$ cat src/rtl/pc_gen.sv
// Fetch-stage PC register and next-PC selection; branches/jumps resolve in D against d_pc.
// Define PC_GEN_EXC_EN to add the exc_req/eret/epc redirect inputs.
module pc_gen #(
  parameter int                WIDTH    = 32,
  parameter logic [WIDTH-1:0]  RESET_PC = WIDTH'(32'h0000_3000),
  parameter logic [WIDTH-1:0]  EXC_PC   = WIDTH'(32'h0000_4180),
  parameter int                CNT_W    = 16
) (
  input  logic             clk,
  input  logic             reset,
  input  logic             stall,
  input  logic [3:0]       npc_op,
  input  logic [WIDTH-1:0] d_pc,
  input  logic [25:0]      imm26,
  input  logic [WIDTH-1:0] rs_val,
  input  logic [WIDTH-1:0] rt_val,
`ifdef PC_GEN_EXC_EN
  input  logic             exc_req,
  input  logic             eret,
  input  logic [WIDTH-1:0] epc,
`endif
  output logic [WIDTH-1:0] pc,
  output logic [WIDTH-1:0] pc4,
  output logic [WIDTH-1:0] link,
  output logic             taken,
  output logic             adel,
  output logic [CNT_W-1:0] fetch_cnt
);

  localparam logic [3:0] OP_BEQ  = 4'd1;
  localparam logic [3:0] OP_BNE  = 4'd2;
  localparam logic [3:0] OP_BLEZ = 4'd3;
  localparam logic [3:0] OP_BGTZ = 4'd4;
  localparam logic [3:0] OP_BLTZ = 4'd5;
  localparam logic [3:0] OP_BGEZ = 4'd6;
  localparam logic [3:0] OP_J    = 4'd7;
  localparam logic [3:0] OP_JAL  = 4'd8;
  localparam logic [3:0] OP_JR   = 4'd9;

  // Bits above the 256 MB region that a J/JAL target inherits from d_pc + 4.
  localparam logic [WIDTH-1:0] REGION_MASK = ~WIDTH'({28{1'b1}});

  logic [WIDTH-1:0] d_seq;
  logic [WIDTH-1:0] br_target;
  logic [WIDTH-1:0] j_target;
  logic [WIDTH-1:0] target;
  logic [WIDTH-1:0] next_pc;
  logic             rs_neg;
  logic             rs_zero;

  assign pc4       = pc + WIDTH'(4);
  assign link      = d_pc + WIDTH'(8);
  assign d_seq     = d_pc + WIDTH'(4);
  assign br_target = d_seq + {{(WIDTH-18){imm26[15]}}, imm26[15:0], 2'b00};
  assign j_target  = (d_seq & REGION_MASK) | WIDTH'({imm26, 2'b00});
  assign rs_neg    = rs_val[WIDTH-1];
  assign rs_zero   = (rs_val == '0);

  always_comb begin
    taken  = 1'b0;
    target = br_target;
    case (npc_op)
      OP_BEQ:  taken = (rs_val == rt_val);
      OP_BNE:  taken = (rs_val != rt_val);
      OP_BLEZ: taken = rs_neg | rs_zero;
      OP_BGTZ: taken = !rs_neg && !rs_zero;
      OP_BLTZ: taken = rs_neg;
      OP_BGEZ: taken = !rs_neg;
      OP_J, OP_JAL: begin
        taken  = 1'b1;
        target = j_target;
      end
      OP_JR: begin
        taken  = 1'b1;
        target = rs_val;
      end
      default: taken = 1'b0;
    endcase
    next_pc = taken ? target : pc4;
  end

  // Misaligned targets are loaded as-is; adel lets the exception logic catch them.
  always_ff @(posedge clk) begin
    if (reset) begin
      pc        <= RESET_PC;
      adel      <= 1'b0;
      fetch_cnt <= '0;
    end
`ifdef PC_GEN_EXC_EN
    else if (exc_req) begin
      pc        <= EXC_PC;
      adel      <= 1'b0;
      fetch_cnt <= fetch_cnt + 1'b1;
    end
    else if (eret) begin
      pc        <= epc;
      adel      <= (epc[1:0] != 2'b00);
      fetch_cnt <= fetch_cnt + 1'b1;
    end
`endif
    else if (!stall) begin
      pc        <= next_pc;
      adel      <= (next_pc[1:0] != 2'b00);
      fetch_cnt <= fetch_cnt + 1'b1;
    end
  end

endmodule

$ cat config.mk
export PLATFORM = asap7
export DESIGN_NAME = pc_gen
export DESIGN_NICKNAME = d
export VERILOG_FILES = /design/src/rtl/pc_gen.sv
export SDC_FILE = /design/constraint.sdc
export NUM_CORES = 1
export LEC_CHECK = 0
export ABC_AREA = 0
export BUFFER_PORTS_ARGS = -buffer_cell BUFx3_ASAP7_75t_R
export CAP_MARGIN = 20
export CORE_MARGIN = 1
export CORE_UTILIZATION = 51
export CORNER = TC
export CTS_BUF_LIST = BUFx8_ASAP7_75t_R
export CTS_CLUSTER_SIZE = 12
export DETAILED_ROUTE_END_ITERATION = 10
export HOLD_SLACK_MARGIN = 3.0
export PLACE_DENSITY = 0.86
export SYNTH_ARGS = -nofsm -noshare
export SYNTH_HDL_FRONTEND = slang
export SYNTH_SLANG_ARGS = --single-unit
export TNS_END_PERCENT = 1
$ cat constraint.sdc
# times in ps, capacitances in fF
create_clock -name clk -period 530 [get_ports clk]
set_input_delay 106 -clock clk [delete_from_list [all_inputs] [get_ports clk]]
set_output_delay 106 -clock clk [all_outputs]
set_load 3 [all_outputs]
==> results of run 1 <==
state kept, by name, summed over array words and instances, names as in the netlist:
signal     count
adel           1
fetch_cnt     16
pc            32
power groups by stage:
stage,sequential [uW],clock [uW],combinational [uW]
2_1_floorplan,128,0,190
3_3_place_gp,128,0,270
3_5_place_dp,128,0,272
4_1_cts,124,73.9,273
5_1_grt,124,76.6,284
6_report,124,74.1,275
Yosys cell counts, types with 7 or more instances:
| cell type | n | share of area [%] |
|---|---|---|
| INVx1 | 90 | 3.4 |
| XNOR2x2 | 90 | 13 |
| AO21x1 | 74 | 5.7 |
| AND2x2 | 71 | 5.4 |
| XOR2x2 | 71 | 10 |
| BUFx2 | 69 | 4.4 |
| AND3x1 | 66 | 5.1 |
| DFFHQNx1 | 49 | 13 |
| AND4x1 | 44 | 3.9 |
| OA21x2 | 42 | 3.8 |
| NAND2x1 | 35 | 2.7 |
| OR3x1 | 34 | 2.6 |
| NOR2x1 | 33 | 2.5 |
| OR2x2 | 29 | 2.2 |
| OA211x2 | 25 | 2.6 |
| AO32x1 | 24 | 2.5 |
| AO221x1 | 23 | 2.9 |
| OR4x1 | 23 | 2.1 |
| AOI21x1 | 18 | 1.8 |
| AND5x1 | 16 | 1.6 |
| OAI21x1 | 12 | 1.2 |
| AOI211x1 | 10 | 1.5 |
| NAND3x1 | 7 | 0.98 |
| OR5x1 | 7 | 0.72 |
logic make-up (layout without fill, tap and decap cells):
kind of cell               Yosys count  count (layout)  synth area share (%)
xor gates and xnor gates           161             161                 22.61
DFF                                 49              49                 12.51
and+or+nand+nor                    366             366                 29.99
adders and majority gates            6               6                0.7533
AOI/OAI and AO/OA                  256             256                 26.20
buffers and inverters              160             423                 7.929
routing by layer:
metal / vias up / part of all wire, % / global-route usage [%]
M3: 896 / 47 / 25.73
M5: 2 / 4.6 / 3.761
M4: 130 / 14 / 3.561
M7: - / 0 / 0
M1: 4096 / - / -
M2: 5761 / 34 / 30.39
M6: 0 / 0 / 0
stage by stage:
stage | util (%) | setup TNS, ps | hold WS, ps | power, uW | setup slack [ps]
floorplan | - | -67.05 | 57.68 | 318.8 | -27.42
global placement | 63.54 | -1.479 | 60.21 | 397.2 | -0.9532
detailed placement | 63.54 | -15.49 | 62.05 | 399.6 | -6.412
CTS | 64.17 | -134.1 | 62.56 | 470.9 | -52.38
global route | 64.28 | -169.2 | 65.27 | 484.9 | -59.99
finish | 64.28 | -127.8 | 62.50 | 472.9 | -50.63
timing repair:
action,CTS,global route
pin swaps,3,3
gates resized for setup,2,2
setup buffers,2,2
endpoints found under the setup margin,4,4
final timing paths:
path | endpoint | slack [ps] | cells past startpoint
setup reg to reg | pc[31] | 66 | 11
setup / recovery | pc4[31] | -51 | 10
hold / removal | adel | 63 | 1
hold reg to reg | adel | 63 | 1
cell type report:
type                            instances  area share [%]
Multi-Input combinational cell        789           63.86
Inverter                               90           2.777
Clock buffer                            6          0.7379
Timing Repair Buffer                  326           20.29
Sequential cell                        49           10.05
Tap cell                              110           2.255
Clock inverter                          1         0.03074
==> results.toml, run 1 <==
[run_status]
outcome = "complete, but fails checks"
violations = "negative setup slack"

[placement]
hpwl_microns = 2722
dp_cells = 1360
gp_congestion = 0.6062
port_buffers = 242
placed_area_sq_um = 140.6

[detailed_routing]
post_drt_via_cell_ratio = 7.939
wl_m4_microns = 464
drtIter0Drc = 305
firstDrtPassIters = 6
drc = 0
m2_length_microns = 1100
wl_per_cell_microns = 2.345
vias = 10890
wl_m3_microns = 1502
ant_nets = 0
wl_microns = 3215

[die]
coreArea_sq_um = 221.3
dieArea_sq_um = 287.7
die_h_microns = 16.96
io-pin-count = 243
std_cell_rows = 55
initial_utilization_pct = 51.59
die_x_microns = 16.96

[power]
power.density_nw_per_um2 = 3324
p_int_uw = 305.2
pwr-share-comb_pct = 58.1
switching_share_pct = 35.43
p_leak_uw = 0.1336
pwr-share-clk_pct = 15.7
seqPwrFrac_pct = 26.3
irDropWorstVdd_v = 0.001904
p_sw_uw = 167.5

[synthesis]
ys_seq_elements = 49
synth-main-ff-cell = "DFFHQNx1"
ys_warn_count = 1
synthCells = 998
ys_types = 37
synthArstFlopShare_pct = 0
ys_seq_area_share_pct = 12.51
syn_area_sq_um = 114.2
synth_nets = 1128
avgSynthCellArea_sq_um = 0.1144

[layout]
final_common_cell = "BUFx3"
drive_gt1_share_pct = 54.00
syn_to_final_growth_pct = 24.59
nets = 1391
layout_common_cells = "BUFx3, INVx1, XNOR2x2"
stdcell_count = 1371
stdcell_area_sq_um = 142.3
fillCellCount = 1151
multi_input_area_sq_um = 90.85
diodes = 0
regArea_sq_um = 14.30

[worst_setup_path]
critical_path.top_delay_family = "simple AND/OR/NAND/NOR gates"
cp_slowest_cell = "OR5x1"
worstPathRequired_ps = 424
cp_cell_sequence = "OR5x1, OR4x1, OR5x1, OR4x1, OR3x1, OR2x2, OR3x1, NOR2x1, XNOR2x2, BUFx6f"
cpPeakStageDelay_ps = 56
crit_start = "pc[6]"
crit_type = "reg -> out"
rr_startpoint = "pc[6]"
cp_max_fo = 4
cp-start-kind = "flop"
cp.arrival_ps = 475
cp-end-kind = "output port"
cp_num_buf_inv = 1

[clocking]
cts_tree = "built"
cts_hold_buf = 0
clkTransAtPathRegs_ps = 17
clock_latency_ps = 49
h-tree-depth = 2
numCtsBuffers = 5
cts-root-buf = "BUFx8"
cts_buffer_depth = 2
clock_sinks = 49

[min_path]
hp-start = "adel"
hold_path.class = "reg -> reg"

[timing]
setup_violations = 4
period_share_pct = 109.6
fin_ws_ps = -50.63
clock_skew_ps = 2.513
tightest_slew_ps = 261.8
hold_viol = 0
grt_setup_unrepaired = "yes"
period_needed_ps = 580.6
max_freq_ghz = 1.722
final_max_slew_viol_count = 0
relSlewSlack_pct = 18.19

[global_route]
grt.total_usage_pct = 13.03
overflow = 0
grt_pass1_wl_microns = 4858
grt_pass1_vias = 9781
grt_max_degree = 43

[flow_run]
maxCapViolCount = 0
(Power assumes the default switching activity.)
==> inputs of run 2 (changes only) <==
--- a/config.mk
+++ b/config.mk
@@ -8,14 +8,16 @@
 export ABC_AREA = 0
 export BUFFER_PORTS_ARGS = -buffer_cell BUFx3_ASAP7_75t_R
 export CAP_MARGIN = 20
+export CELL_PAD_IN_SITES_DETAIL_PLACEMENT = 0
+export CELL_PAD_IN_SITES_GLOBAL_PLACEMENT = 1
 export CORE_MARGIN = 1
-export CORE_UTILIZATION = 51
+export CORE_UTILIZATION = 42
 export CORNER = TC
 export CTS_BUF_LIST = BUFx8_ASAP7_75t_R
 export CTS_CLUSTER_SIZE = 12
 export DETAILED_ROUTE_END_ITERATION = 10
 export HOLD_SLACK_MARGIN = 3.0
-export PLACE_DENSITY = 0.86
+export PLACE_DENSITY = 0.89
 export SYNTH_ARGS = -nofsm -noshare
 export SYNTH_HDL_FRONTEND = slang
 export SYNTH_SLANG_ARGS = --single-unit
==> constraint.sdc (replaced) <==
# times in ps, capacitances in fF
create_clock -name clk -period 660 [get_ports clk]
set_input_delay 132 -clock clk [delete_from_list [all_inputs] [get_ports clk]]
set_output_delay 132 -clock clk [all_outputs]
set_load 3 [all_outputs]
==> run 2 against run 1 <==
  * The run now ends clean
  * Clock skew shrank 0.058 ps
  * First-iteration DRC count shrank 13%
  * Clock power shrank 26%
  * Critical path type unchanged
  * Power shrank 23%
  * Core utilization shrank 13 points
  * Cell area shrank 4.0%
  * Critical endpoint unchanged
  * Flip-flop and latch count is the same
==> results.toml, run 2 (synthesis results as in run 1) <==
[clocking]
clock_sinks = 49
cts_setup_buffers = 0
cts-root-buf = "BUFx8"
h-tree-depth = 2
cts_buffer_depth = 2
cts_hold_buf = 0
cts_tree = "built"
cts_resized = 0
clkTransAtPathRegs_ps = 17
numCtsBuffers = 5
clock_latency_ps = 49

[die]
dieArea_sq_um = 341.8
io-pin-count = 243
die_x_microns = 18.49
coreArea_sq_um = 265.9
initial_utilization_pct = 42.94
die_h_microns = 18.49
std_cell_rows = 60

[detailed_routing]
post_drt_via_cell_ratio = 7.863
wl_microns = 3284
vias = 10360
drtIter0Drc = 264
firstDrtPassIters = 4
ant_nets = 0
wl_per_cell_microns = 2.492
drc = 0

[timing]
relSlewSlack_pct = 14.39
final_max_slew_viol_count = 0
whs_ps = 61.08
tightest_slew_ps = 274.0
clock_skew_ps = 2.455
period_needed_ps = 642.1
fin_ws_ps = 17.90
period_share_pct = 97.29
fin_tns_setup_ps = 0
max_freq_ghz = 1.557
hold_viol = 0
grt_setup_unrepaired = "no"
setup_violations = 0

[placement]
gp_congestion = 0.5953
port_buffers = 242
place_ws_ps = 58.13
hpwl_microns = 2739

[worst_setup_path]
cp-start-kind = "flop"
cp_max_fo = 5
cp_cell_sequence = "OR5x1, OR4x1, OR5x1, OR4x1, OR3x1, OR2x2, OR3x1, NOR2x1, XNOR2x2, BUFx3"
cp-end-kind = "output port"
cp_slowest_cell = "OR5x1"
crit_type = "reg -> out"
cpPeakStageDelay_ps = 64
cp.arrival_ps = 510
worstPathRequired_ps = 528

[min_path]
hold_path.class = "reg -> reg"

[global_route]
grt_max_degree = 43
grt_pass1_wl_microns = 4948
grt_pass1_vias = 9264
overflow = 0
grt.total_usage_pct = 11.10

[power]
irDropWorstVdd_v = 0.002792
power.density_nw_per_um2 = 2677
p_leak_uw = 0.1235

[layout]
syn_to_final_growth_pct = 19.64
final_util_pct = 51.37
largest_registers = "pc x32, fetch_cnt x16, adel x1"
diodes = 0
regMostFlops = "pc"
drive_gt1_share_pct = 51.25
layout_common_cells = "BUFx3, INVx1, XNOR2x2"
final_common_cell = "BUFx3"
nets = 1327
largest_reg_flops = 32

[flow_run]
maxCapViolCount = 0

[run_status]
outcome = "finished, final reports clean"
run 2: cell types whose count changed in the layout (fill, tap and decap cells not counted), sizes merged:
cell / delta
INV: +2
BUF: -65
run 2: stage by stage:
| step | total power, uW | instances | area, sq um |
|---|---|---|---|
| floorplan | 255.9 | 998 | 114.2 |
| global placement | 313.0 | 1304 | 135.1 |
| detailed placement | 313.9 | 1304 | 135.1 |
| CTS | 366.7 | 1312 | 136.1 |
| global route | 377.5 | 1318 | 136.6 |
| finish | 365.7 | 1318 | 136.6 |
run 2: final timing paths:
| path | startpoint | end | slack, ps | depth (start not counted) |
|---|---|---|---|---|
| setup reg to reg | pc[5] | pc[31] | 163 | 11 |
| setup / recovery | pc[5] | pc4[31] | 18 | 10 |
| hold reg to reg | adel | adel | 61 | 1 |
| hold / removal | adel | adel | 61 | 1 |
run 2: cell type report:
cell class | instances | area, sq um
well taps | 120 | 3.499
clock buffers | 5 | 0.8748
multi-input cells | 789 | 90.85
clock inverters | 3 | 0.1312
inverters | 90 | 3.937
repair buffers | 262 | 23.04
flip-flops and latches | 49 | 14.29
fillers | 1395 | 129.3
run 2: metal layers:
metal  wire length (microns)  track usage [%]  vias to the layer above
M3                      1462            20.66                      712
M5                       167            3.616                        0
M1                         -                -                     3969
M4                       366            2.909                      132
M2                      1288            27.17                     5550
M6                         0                0                        0
M7                         0                0                        -
run 2: power breakdown:
group	leakage, uW	internal, uW	switching, uW
Clock	0.00127	26.8	27.7
Sequential	0.0109	95.3	4.97
Combinational	0.111	111	99.4
run 2: worst max-delay path, delay by kind of cell, from the launching register on:
kind                   cells  cell delay, ps
XOR/XNOR                   1              37
AND/OR/NAND/NOR            8             343
flip-flops                 1              57
buffers and inverters      1              21
==> inputs of run 3 (changes only) <==
--- a/config.mk
+++ b/config.mk
@@ -10,6 +10,7 @@
 export CAP_MARGIN = 20
 export CELL_PAD_IN_SITES_DETAIL_PLACEMENT = 0
 export CELL_PAD_IN_SITES_GLOBAL_PLACEMENT = 1
+export CORE_ASPECT_RATIO = 2
 export CORE_MARGIN = 1
 export CORE_UTILIZATION = 42
 export CORNER = TC
==> run 3 against run 2 <==
  * Setup slack worse by 3.1 ps
  * Non-clock buffer count stayed put
  * Global-route usage increased by 0.36 points
  * Fmax shrank 0.48%
  * Power increased by 1.8%
  * Largest cell class unchanged
  * Highest routed layer unchanged
==> results.toml, run 3 (synthesis results as in run 1) <==
[timing]
whs_ps = 62.28
period_share_pct = 97.76
setup_violations = 0
fin_tns_setup_ps = 0
period_needed_ps = 645.2
max_freq_ghz = 1.550
clock_skew_ps = 3.200
hold_viol = 0
relSlewSlack_pct = 11.18
grt_setup_unrepaired = "no"
final_max_slew_viol_count = 0
tightest_slew_ps = 284.2

[global_route]
grt_pass1_wl_microns = 5115
grt_max_degree = 43
overflow = 0
grt_pass1_vias = 9434
grt.total_usage_pct = 11.46

[layout]
drive_gt1_share_pct = 51.50
largest_registers = "pc x32, fetch_cnt x16, adel x1"
nets = 1327
final_common_cell = "BUFx3"
syn_to_final_growth_pct = 20.98
diodes = 0
layout_common_cells = "BUFx3, INVx1, XNOR2x2"
regMostFlops = "pc"
largest_reg_flops = 32

[detailed_routing]
wl_per_cell_microns = 2.495
post_drt_via_cell_ratio = 7.689
ant_nets = 0
wl_m4_microns = 482
wl_m3_microns = 1623
wl_microns = 3418
firstDrtPassIters = 4
drc = 0
vias = 10530
m2_length_microns = 1230
drtIter0Drc = 227

[placement]
port_buffers = 242
hpwl_microns = 2843
gp_congestion = 0.6079

[power]
irDropWorstVdd_v = 0.001026
power_uw = 372.5
p_leak_uw = 0.1232
power.density_nw_per_um2 = 2696

[worst_setup_path]
critical_path.top_delay_family = "simple AND/OR/NAND/NOR gates"
cpPeakStageDelay_ps = 65
cp-end-kind = "output port"
cp.arrival_ps = 513
worstPathRequired_ps = 528
crit_type = "reg -> out"
cp_slowest_cell = "DFFHQNx1"
cp-start-kind = "flop"
cp_num_buf_inv = 1
cp_cell_sequence = "OR5x1, OR4x1, OR5x1, OR4x1, OR3x1, OR2x2, OR3x1, NOR2x1, XNOR2x2, BUFx3"
cp_max_fo = 4

[clocking]
clock_latency_ps = 51
clock_sinks = 49
h-tree-depth = 2
cts_hold_buf = 0
cts-root-buf = "BUFx8"
cts_setup_buffers = 0
cts_resized = 0
numCtsBuffers = 5
cts_buffer_depth = 2
cts_tree = "built"
clkTransAtPathRegs_ps = 20

[min_path]
hold_path.class = "reg -> reg"

[die]
io-pin-count = 243
initial_utilization_pct = 42.36
dieArea_sq_um = 345.8
std_cell_rows = 86
coreArea_sq_um = 269.6
die_h_microns = 25.32
die_x_microns = 13.66

[flow_run]
maxCapViolCount = 0

[run_status]
outcome = "finished, final reports clean"
-- run 3: cell count changes in the layout (fill, tap and decap cells not counted) --
cell	previous run	this run
INVx1	93	90
BUFx3	260	262
BUFx6f	2	0
INVx3	0	2
INVx6	0	1
-- run 3: cell type report --
class,instances,area (sq um)
fill,1461,131.4
multi-input combinational,789,90.85
timing repair buffer,262,22.92
sequential,49,14.29
tap,172,5.016
inverter,90,3.937
clock buffer,5,0.8748
clock inverter,3,0.2624
-- run 3: path summary, 6_finish.rpt --
| path | cells past startpoint | slack (ps) | to | from |
|---|---|---|---|---|
| setup reg to reg | 11 | 161 | pc[31] | pc[3] |
| hold / removal | 1 | 62 | adel | adel |
| setup / recovery | 10 | 15 | pc4[31] | pc[3] |
| hold reg to reg | 1 | 62 | adel | adel |
-- run 3: worst register-to-register path, stage delays in order (launching register included) --
cell and delay (ps):
DFFHQNx1 65, OR5x1 53, OR4x1 52, OR5x1 59, OR4x1 49, OR3x1 40
OR2x2 29, OR3x1 40, NOR2x1 16, XNOR2x2 38, OA21x2 24, AO32x1 30
-- run 3: metrics by stage --
stage	std cells	instance area [sq um]	utilization, %	worst slack (ps)
detailed placement	1360	136.8	50.76	48.99
CTS	1368	138.0	51.18	5.758
floorplan	998	114.2	-	72.08
global placement	1360	136.8	50.76	56.77
global route	1370	138.1	51.24	3.281
finish	1370	138.1	51.24	14.77
-- run 3: where the power goes --
group / switching [uW] / internal (uW)
sequential: 5.00 / 95.0
clock: 32.8 / 28.3
combinational: 99.9 / 111
total: 138 / 235
-- run 3: layer usage --
layer / share of wire, % / vias to the layer above / GRT usage [%]
M7: 0 / - / 0
M6: 0 / 0 / 0
M5: 2.4 / 0 / 2.099
M4: 14 / 62 / 3.170
M3: 47 / 809 / 23.43
M2: 36 / 5694 / 26.80
M1: - / 3969 / -
